`src/rtl/debounce_pkg.sv`:
```
// Shared constants and counter-width helpers for the debounce_edge block.
package debounce_pkg;

    localparam int DEBNC_CLOCKS_DEF = 16;
    localparam int SYNC_STAGES_DEF  = 2;
    localparam int HOLD_CLOCKS_DEF  = 1024;

    // Debounce counter must be able to represent 0..DEBNC_CLOCKS.
    function automatic int debnc_cnt_width(input int debnc_clocks);
        return $clog2(debnc_clocks + 1);
    endfunction

    // Hold counter saturates at HOLD_CLOCKS, so it needs 0..HOLD_CLOCKS.
    function automatic int hold_cnt_width(input int hold_clocks);
        return $clog2(hold_clocks + 1);
    endfunction

endpackage

```
`src/rtl/debounce_edge_channel.sv`:
```
// One debounced channel: synchroniser, mismatch counter, level register,
// registered rise/fall pulses and a one-shot long-press detector.
module debounce_edge_channel
    import debounce_pkg::*;
#(
    parameter int   DEBNC_CLOCKS = DEBNC_CLOCKS_DEF,
    parameter int   SYNC_STAGES  = SYNC_STAGES_DEF,
    parameter int   HOLD_CLOCKS  = HOLD_CLOCKS_DEF,
    parameter logic RESET_LEVEL  = 1'b0
) (
    input  logic clk,
    input  logic rst,
    input  logic signal_in,
    output logic signal_out,
    output logic rise_pulse,
    output logic fall_pulse,
    output logic hold_pulse,
    output logic event_next
);

    localparam int DW = debnc_cnt_width(DEBNC_CLOCKS);
    localparam int HW = hold_cnt_width(HOLD_CLOCKS);
    localparam logic [DW-1:0] DEBNC_LAST = DW'(DEBNC_CLOCKS - 1);
    localparam logic [HW-1:0] HOLD_MAX   = HW'(HOLD_CLOCKS);
    localparam logic [HW-1:0] HOLD_LAST  = HW'(HOLD_CLOCKS - 1);

    logic [SYNC_STAGES-1:0] sync_reg;
    logic                   sync_bit;
    logic [DW-1:0]          debnc_cnt_reg, debnc_cnt_next;
    logic [HW-1:0]          hold_cnt_reg, hold_cnt_next;
    logic                   level_reg, level_next;
    logic                   rise_reg, rise_next;
    logic                   fall_reg, fall_next;
    logic                   hold_reg, hold_next;

    assign sync_bit = sync_reg[SYNC_STAGES-1];

    always_comb begin
        debnc_cnt_next = '0;
        level_next     = level_reg;
        rise_next      = 1'b0;
        fall_next      = 1'b0;
        if (sync_bit != level_reg) begin
            if (debnc_cnt_reg == DEBNC_LAST) begin
                level_next = ~level_reg;
                rise_next  = ~level_reg;
                fall_next  = level_reg;
            end else begin
                debnc_cnt_next = debnc_cnt_reg + 1'b1;
            end
        end
    end

    // Hold count follows the next level so the first high cycle counts as 1
    // and HOLD_CLOCKS=1 fires together with the rise pulse.
    always_comb begin
        hold_cnt_next = '0;
        hold_next     = 1'b0;
        if (level_next) begin
            if (hold_cnt_reg != HOLD_MAX) begin
                hold_cnt_next = hold_cnt_reg + 1'b1;
            end else begin
                hold_cnt_next = hold_cnt_reg;
            end
            hold_next = (hold_cnt_reg == HOLD_LAST);
        end
    end

    always_ff @(posedge clk) begin
        if (rst) begin
            sync_reg      <= {SYNC_STAGES{RESET_LEVEL}};
            debnc_cnt_reg <= '0;
            hold_cnt_reg  <= '0;
            level_reg     <= RESET_LEVEL;
            rise_reg      <= 1'b0;
            fall_reg      <= 1'b0;
            hold_reg      <= 1'b0;
        end else begin
            sync_reg      <= {sync_reg[SYNC_STAGES-2:0], signal_in};
            debnc_cnt_reg <= debnc_cnt_next;
            hold_cnt_reg  <= hold_cnt_next;
            level_reg     <= level_next;
            rise_reg      <= rise_next;
            fall_reg      <= fall_next;
            hold_reg      <= hold_next;
        end
    end

    assign signal_out = level_reg;
    assign rise_pulse = rise_reg;
    assign fall_pulse = fall_reg;
    assign hold_pulse = hold_reg;
    assign event_next = rise_next | fall_next;

endmodule

```
`src/rtl/debounce_edge.sv`:
```
// Multi-channel debouncer with edge and long-press event pulses.
module debounce_edge
    import debounce_pkg::*;
#(
    parameter int   PORT_WIDTH   = 4,
    parameter int   DEBNC_CLOCKS = DEBNC_CLOCKS_DEF,
    parameter int   SYNC_STAGES  = SYNC_STAGES_DEF,
    parameter int   HOLD_CLOCKS  = HOLD_CLOCKS_DEF,
    parameter logic RESET_LEVEL  = 1'b0
) (
    input  logic                  clk,
    input  logic                  rst,
    input  logic [PORT_WIDTH-1:0] signal_in,
    output logic [PORT_WIDTH-1:0] signal_out,
    output logic [PORT_WIDTH-1:0] rise_pulse,
    output logic [PORT_WIDTH-1:0] fall_pulse,
    output logic [PORT_WIDTH-1:0] hold_pulse,
    output logic                  any_event
);

    logic [PORT_WIDTH-1:0] event_next;
    logic                  any_event_reg;

    genvar gi;
    generate
        for (gi = 0; gi < PORT_WIDTH; gi++) begin : g_chan
            debounce_edge_channel #(
                .DEBNC_CLOCKS (DEBNC_CLOCKS),
                .SYNC_STAGES  (SYNC_STAGES),
                .HOLD_CLOCKS  (HOLD_CLOCKS),
                .RESET_LEVEL  (RESET_LEVEL)
            ) u_chan (
                .clk        (clk),
                .rst        (rst),
                .signal_in  (signal_in[gi]),
                .signal_out (signal_out[gi]),
                .rise_pulse (rise_pulse[gi]),
                .fall_pulse (fall_pulse[gi]),
                .hold_pulse (hold_pulse[gi]),
                .event_next (event_next[gi])
            );
        end
    endgenerate

    // Registered from the channels' next-state terms so it lines up with the pulses.
    always_ff @(posedge clk) begin
        if (rst) begin
            any_event_reg <= 1'b0;
        end else begin
            any_event_reg <= |event_next;
        end
    end

    assign any_event = any_event_reg;

endmodule

```
`config.mk`:
```
export PLATFORM = ihp-sg13g2
export DESIGN_NAME = debounce_edge
export DESIGN_NICKNAME = d
export VERILOG_FILES = /design/src/rtl/debounce_pkg.sv /design/src/rtl/debounce_edge_channel.sv /design/src/rtl/debounce_edge.sv
export SDC_FILE = /design/constraint.sdc
export NUM_CORES = 1
export LEC_CHECK = 0
export BUFFER_PORTS_ARGS = -buffer_cell sg13g2_buf_2
export CORE_UTILIZATION = 41
export DETAILED_ROUTE_END_ITERATION = 12
export PLACE_DENSITY_LB_ADDON = 0.25
export SETUP_SLACK_MARGIN = 0.02
export SYNTH_ARGS = -nofsm -noshare
export SYNTH_HDL_FRONTEND = slang
export SYNTH_SLANG_ARGS = --single-unit
```
`constraint.sdc`:
```
create_clock -name clk -period 2 [get_ports clk]
set_input_delay 0.1 -clock clk [delete_from_list [all_inputs] [get_ports clk]]
set_output_delay 0.1 -clock clk [all_outputs]
set_load 0.02 [all_outputs]
```
==> results of run 1 <==
-- logic make-up (layout without fill, tap and decap cells) --
family / after synthesis / in the layout
buffers and inverters: 47 / 82
other: 1 / 89
AO/OA/AOI/OAI: 13 / 13
AND/OR/NAND/NOR: 177 / 177
flip-flops: 89 / 89
XOR/XNOR: 54 / 54
-- per-stage QoR --
stage          instances  area (µm²)  hold WS (ns)
4_1_cts              504        8401        0.2616
3_3_place_gp         475        7889        0.2495
5_1_grt              504        8401        0.2688
3_5_place_dp         475        7889        0.2516
6_report             504        8401        0.2595
2_1_floorplan        469        7865        0.1901
-- cell type report --
type                    count  share of cell area (%)
flip-flops and latches     89                   51.90
tie cells                  89                   7.689
inverters                  24                   1.555
repair buffers             34                   3.952
clock buffers              17                   4.665
clock inverters             7                  0.4536
multi-input cells         244                   29.78
-- layout by cell type (no fill, tap or decap), types with 4 or more instances in the layout --
master / n
nor2_1: 59
nand3_1: 16
nand2_1: 21
tiehi: 89
nor2b_1: 10
a21oi_1: 8
and4_1: 15
o21ai_1: 4
nor4_1: 16
nor3_1: 20
buf_8: 16
nand4_1: 15
buf_2: 22
inv_1: 31
xnor2_1: 22
buf_1: 7
xor2_1: 32
dfrbpq_1: 89
dlygate4sd3_1: 5
-- power groups by stage --
stage	registers [mW]	clock network, mW	logic [mW]
floorplan	2.44	0	0.0292
global placement	2.45	0	0.0359
detailed placement	2.45	0	0.0366
CTS	2.42	1.07	0.0426
global route	2.42	1.14	0.0514
finish	2.42	1.04	0.0445
-- timing repair --
| item | CTS | global route |
|---|---|---|
| hold endpoints to repair | 7 | 0 |
| setup buffers | 0 | 0 |
| hold buffers | 5 | 0 |
-- worst max path at each step --
stage / endpoint / slack (ns) / cells past startpoint
floorplan: g_chan[3].u_chan.hold_cnt_reg[9] / 1.07 / 5
global placement: g_chan[1].u_chan.hold_pulse / 0.80 / 5
detailed placement: g_chan[3].u_chan.hold_cnt_reg[4] / 0.79 / 5
CTS: g_chan[3].u_chan.hold_cnt_reg[4] / 0.78 / 5
global route: g_chan[3].u_chan.hold_cnt_reg[0] / 0.67 / 5
finish: g_chan[0].u_chan.hold_cnt_reg[7] / 0.82 / 5
-- layer usage --
layer / share of wire [%] / vias up / wire [µm]
Metal1: - / 1488 / -
Metal3: 43 / 10 / 3733
Metal4: 0.18 / 0 / 16
Metal2: 57 / 1066 / 5017
Metal5: 0 / - / 0
-- worst max-delay path, delay by kind of cell, from the launching register on --
kind	cells	cell delay, ns
compound gates	2	0.35
simple gates	2	0.26
flops	1	0.23
buf+inv	1	0.22
==> run_results.csv, run 1 <==
group,metric,value,unit
run_status,outcome,"finished, violations left",
run_status,violations,"fanout limit",
setup_path,start_kind,"flip-flop",
die,fp.dieH,167.8,µm
yosys,synth_flop_cell,"dfrbpq_1",
clock_network,cts_tree,"done",
setup_path,path_cells,"and4_1, a21oi_1, o21ai_1, buf_1, nor2_1",
finish,fill_cells,965,
yosys,synth.distinct_cells,22,
grt,gr-total-overflow,0,
setup_path,cpPeakStageDelay,0.28,ns
yosys,yosys.area.top_type,"dfrbpq_1",
placement,dp_slack,0.7914,ns
pwr,p_clk_share,29.6,%
grt,metal2_usage,11.60,%
timing,final.setup.worst_slack,0.8175,ns
setup_path,r2r-end,"g_chan[0].u_chan.hold_cnt_reg[7]",
clock_network,cts_made_buffers,17,
yosys,synth-simple-area-share,22.12,%
finish,layout.nets,505,
die,die_w,167.8,µm
pwr,power,3.501,mW
die,start_util,42.44,%
routing,vias,2564,
timing,setup_violations,0,
pwr,p_int,3.043,mW
yosys,synthMuxAreaShare,0,%
finish,diodes,0,
timing,worst_pin_slew,0.3302,ns
setup_path,worstRegToRegCells,5,
yosys,synthCells,381,
grt,grt.busiest_layer,"Metal2",
setup_path,path_max_fanout,7,
pwr,powerDensity,416.7,nW/µm²
hold_path,min_to,"g_chan[3].u_chan.sync_reg[1]",
timing,hold_viol_final,0,
timing,fmax,845.7,MHz
yosys,synthXorXnorAreaFrac,10.85,%
timing,fin_worst_skew,0.003057,ns
yosys,synth.top_cell.area_share,60.33,%
hold_path,min_path_cells,1,
routing,firstDrtPassIters,4,
clock_network,ctsHtreeMaxLevel,4,
clock_network,root_buffer,"buf_4",
setup_path,arrival,1.39,ns
grt,grt_max_degree,17,
yosys,yosysWarnings,1,
finish,syn2layout_area_growth,16.24,%
clock_network,clock_latency,0.33,ns
grt,metal4_usage,0,%
routing,drtIter0Drc,73,
finish,multi_input_area,2502,µm²
timing,drv_slew,0,
setup_path,crit-reg2reg-launch,"g_chan[0].u_chan.debnc_cnt_reg[0]",
hold_path,worstHoldStart,"g_chan[3].u_chan.sync_reg[0]",
setup_path,endpoint_kind,"flip-flop",
finish,drive_gt1_share,7.738,%
timing,rsz0062_at_grt,"no",
placement,io_buffers,22,
finish,regArea,4360,µm²
pwr,p_leak,575.1,nW
die,coreArea,17030,µm²
routing,via_per_inst,5.087,
pwr,power_frac_comb,1.3,%
timing,relSlewSlack,86.83,%
pwr,ir_drop,4.192,mV
grt,grt_util_all_layers,4.520,%
routing,ant_nets,0,
finish,largest_reg_flops,44,
yosys,synth_seq_cells,89,
yosys,synth_most_common_cell,"dfrbpq_1",
timing,drv_fanout,1,
setup_path,critPathKind,"reg2reg",
finish,fin_util,49.34,%
yosys,syn-cell-area,7227,µm²
clock_network,cts.sinks,89,
grt,grt_pass1_wl,14800,µm
clock_network,cts.repair.resized,0,
setup_path,required,2.21,ns
routing,wire_per_inst,17.40,µm
yosys,synth_commonest_cells,"dfrbpq_1, nor2_1, xor2_1, inv_1, xnor2_1",
clock_network,clk_pin_slew_worst_paths,0.03,ns
die,tapCellCount,0,
pwr,switching_power,0.4569,mW
clock_network,cts_buffer_depth,2,
yosys,synth_compound_area_share,1.657,%
setup_path,r2r_slack,0.82,ns
yosys,ys_seq_area_share,60.33,%
routing,routed_wl,8768,µm
hold_path,holdCritPathClass,"reg2reg",
yosys,syn_avg_cell_area,18.97,µm²
placement,dpl.hpwl,6582,µm
timing,finalCritPeriodShare,59.13,%
grt,grt_antenna_before_repair,0,
die,ioPinCount,23,
run,maxCapViolCount,0,
placement,place_congestion,0.4564,
die,die_area,28150,µm²
grt,grt_pass1_vias,2652,
grt,grt_use_metal3,7.001,%
die,rows,34,
yosys,synth_comb_area_leader,"simple AND/OR/NAND/NOR gates",
setup_path,critPathLaunch,"g_chan[0].u_chan.debnc_cnt_reg[0]",
pwr,p_sw_share,13.05,%
setup_path,slowest_stage,"o21ai_1",
timing,fin_crit,1.183,ns
routing,drc,0,
yosys,synth_area_leaders,"dfrbpq_1, xor2_1, nor2_1",
timing,finalSetupTns,0,ns
pwr,seqPwrFrac,69.1,%
No activity file was read; power rests on OpenSTA's default activity.
==> inputs of run 2 (changes only) <==
Settings changed: ABC_AREA set to 1.
Clock period 2 ns to 1.2 ns, I/O delays scaled along.
==> run_results.csv, run 2 <==
group,metric,value,unit
setup_path,path_cells,"nand2_2, nor2b_2, nand3_1, inv_2, nand3_1, nor2b_2, xnor2_1, nor2_1",
routing,dr_wl_metal4,104,µm
hold_path,min_to,"g_chan[1].u_chan.sync_reg[0]",
finish,syn2layout_area_growth,20.04,%
routing,firstDrtPassIters,4,
clock_network,ctsHtreeMaxLevel,4,
timing,finalCritPeriodShare,93.83,%
routing,wl_metal2,5176,µm
finish,multi_input_area,2304,µm²
yosys,syn_avg_cell_area,17.21,µm²
timing,fmax,888.1,MHz
timing,relSlewSlack,92.46,%
die,ioPinCount,23,
placement,place_congestion,0.4654,
setup_path,endpoint_kind,"flip-flop",
die,start_util,42.37,%
yosys,synth_area_leaders,"dfrbpq_1, nor2_1, nor3_1",
clock_network,cts.sinks,89,
yosys,synth_most_common_cell,"dfrbpq_1",
routing,drtIter0Drc,98,
timing,finalSetupTns,0,ns
finish,drive_gt1_share,15.66,%
pwr,ir_drop,7.301,mV
finish,final_common_cell,"tiehi",
clock_network,cts_tree,"done",
yosys,yosysWarnings,1,
finish,regArea,4362,µm²
clock_network,root_buffer,"buf_4",
setup_path,required,1.42,ns
yosys,yosys.area.top_type,"dfrbpq_1",
die,fp.dieH,167.2,µm
yosys,synth_flop_cell,"dfrbpq_1",
placement,io_buffers,22,
die,die_area,27940,µm²
setup_path,crit-reg2reg-launch,"g_chan[3].u_chan.hold_cnt_reg[0]",
grt,grt_util_all_layers,4.654,%
pwr,p_leak,549.5,nW
setup_path,slowest_stage,"dfrbpq_1",
run,maxCapViolCount,0,
routing,routed_wl,9002,µm
routing,top_layer,"Metal4",
routing,drc,0,
setup_path,critPathKind,"reg2reg",
die,coreArea,16900,µm²
placement,dpl.hpwl,6631,µm
pwr,powerDensity,681.7,nW/µm²
setup_path,arrival,1.34,ns
grt,grt_pass1_wl,15130,µm
yosys,synthCells,416,
finish,layout.nets,563,
yosys,synth.distinct_cells,32,
grt,gr-total-overflow,0,
finish,diodes,0,
setup_path,worstRegToRegCells,8,
yosys,synth_seq_cells,89,
run_status,outcome,"finished, violations left",
grt,grt_antenna_before_repair,0,
finish,fill_cells,981,
timing,hold_viol_final,0,
die,rows,34,
setup_path,r2r-end,"g_chan[3].u_chan.hold_cnt_reg[8]",
clock_network,clk_pin_slew_worst_paths,0.03,ns
placement,place_inst,515,
routing,wl_metal3,3721,µm
routing,wire_per_inst,16.02,µm
timing,final.setup.worst_slack,0.07400,ns
routing,ant_nets,0,
hold_path,worstHoldStart,"signal_in[1]",
finish,final_cell_mix,"tiehi, dfrbpq_1, nor2_1, inv_1, nor3_1",
yosys,synth.top_cell.area_share,60.88,%
clock_network,cts_buffer_depth,2,
timing,fin_worst_skew,0.005535,ns
grt,grt_max_degree,17,
finish,largest_reg_flops,44,
finish,postLayoutCellArea,8597,µm²
timing,fin_crit,1.126,ns
run_status,violations,"fanout limit",
die,tapCellCount,0,
yosys,syn-cell-area,7161,µm²
yosys,ys_seq_area_share,60.88,%
setup_path,start_kind,"flip-flop",
finish,stdcell_count,562,
placement,dp_slack,0.06790,ns
timing,drv_fanout,1,
timing,worst_pin_slew,0.1890,ns
setup_path,path_max_fanout,4,
hold_path,holdCritPathClass,"in2reg",
placement,place_area,7929,µm²
timing,drv_slew,0,
hold_path,min_path_cells,3,
grt,grt_pass1_vias,2787,
setup_path,cpPeakStageDelay,0.21,ns
routing,via_per_inst,4.843,
clock_network,clock_latency,0.33,ns
clock_network,cts_made_buffers,17,
timing,setup_violations,0,
setup_path,r2r_slack,0.07,ns
routing,vias,2722,
yosys,synth_commonest_cells,"dfrbpq_1, nor2_1, inv_1, nor3_1, nand2_1",
die,die_w,167.2,µm
finish,fin_util,50.86,%
## run 2: cell types whose count changed after synthesis, sizes merged, moves of 4 or more
| cell | change |
|---|---|
| nor2 | +11 |
| and2 | +4 |
| nor3 | +22 |
| nand4 | -14 |
| and4 | -15 |
| and3 | +4 |
| nor2b | +4 |
| inv | +34 |
| a21oi | +5 |
| xor2 | -29 |
| xnor2 | -14 |
| nand2 | +20 |
| nand2b | +7 |
## run 2: through the flow
step / hold slack, ns / power [mW]
floorplan: 0.1501 / 4.125
global placement: 0.2144 / 4.139
detailed placement: 0.2148 / 4.140
CTS: 0.2335 / 5.910
global route: 0.2399 / 6.040
finish: 0.2507 / 5.860
## run 2: timing repair
action                                  in CTS  in global routing
endpoints found under the hold margin        7                  0
resized for setup                            0                  8
setup buffers                                0                 18
endpoints found under the setup margin       0                 19
hold buffers                                 5                  0
## run 2: logic make-up after synthesis
group | after synthesis | share of synthesized area, %
and+or+nand+nor | 219 | 27.41
AOI/OAI and AO/OA | 18 | 2.381
buffers and inverters | 78 | 6.993
DFF | 89 | 60.88
xor gates and xnor gates | 11 | 2.230
other | 1 | 0.1013
## run 2: metal layers
layer,track usage (%),up-vias
Metal1,-,1581
Metal2,11.61,1122
Metal3,7.477,19
Metal4,0,0
Metal5,0,-
## run 2: area by class of cell
type | instances | share of cell area, %
Multi-Input combinational cell | 248 | 26.80
Inverter | 58 | 3.926
Clock inverter | 7 | 0.4432
Sequential cell | 89 | 50.74
Timing Repair Buffer | 54 | 6.015
Clock buffer | 17 | 4.559
Tie cell | 89 | 7.514
## run 2: worst max-delay path: cells and delay by family, from the launching register on
| kind | cells | cell delay (ns) |
|---|---|---|
| buf+inv | 1 | 0.07 |
| flops | 1 | 0.21 |
| xor+xnor | 1 | 0.10 |
| simple gates | 6 | 0.64 |
## run 2: power by group
group          internal (mW)  switching [mW]
clock                   1.02           0.727
sequential              4.03         0.00536
combinational         0.0262          0.0531
total                   5.07           0.786
## run 2: worst max-delay path by stage
stage | endpoint | start | slack, ns
CTS | g_chan[2].u_chan.hold_cnt_reg[3] | g_chan[2].u_chan.debnc_cnt_reg[0] | 0.04
detailed placement | g_chan[2].u_chan.hold_cnt_reg[0] | g_chan[2].u_chan.debnc_cnt_reg[0] | 0.07
floorplan | g_chan[3].u_chan.hold_cnt_reg[8] | g_chan[3].u_chan.hold_cnt_reg[0] | 0.21
global placement | g_chan[2].u_chan.hold_cnt_reg[0] | g_chan[2].u_chan.debnc_cnt_reg[0] | 0.08
finish | g_chan[3].u_chan.hold_cnt_reg[8] | g_chan[3].u_chan.hold_cnt_reg[0] | 0.07
global route | g_chan[1].u_chan.hold_cnt_reg[9] | g_chan[1].u_chan.hold_cnt_reg[0] | -0.03
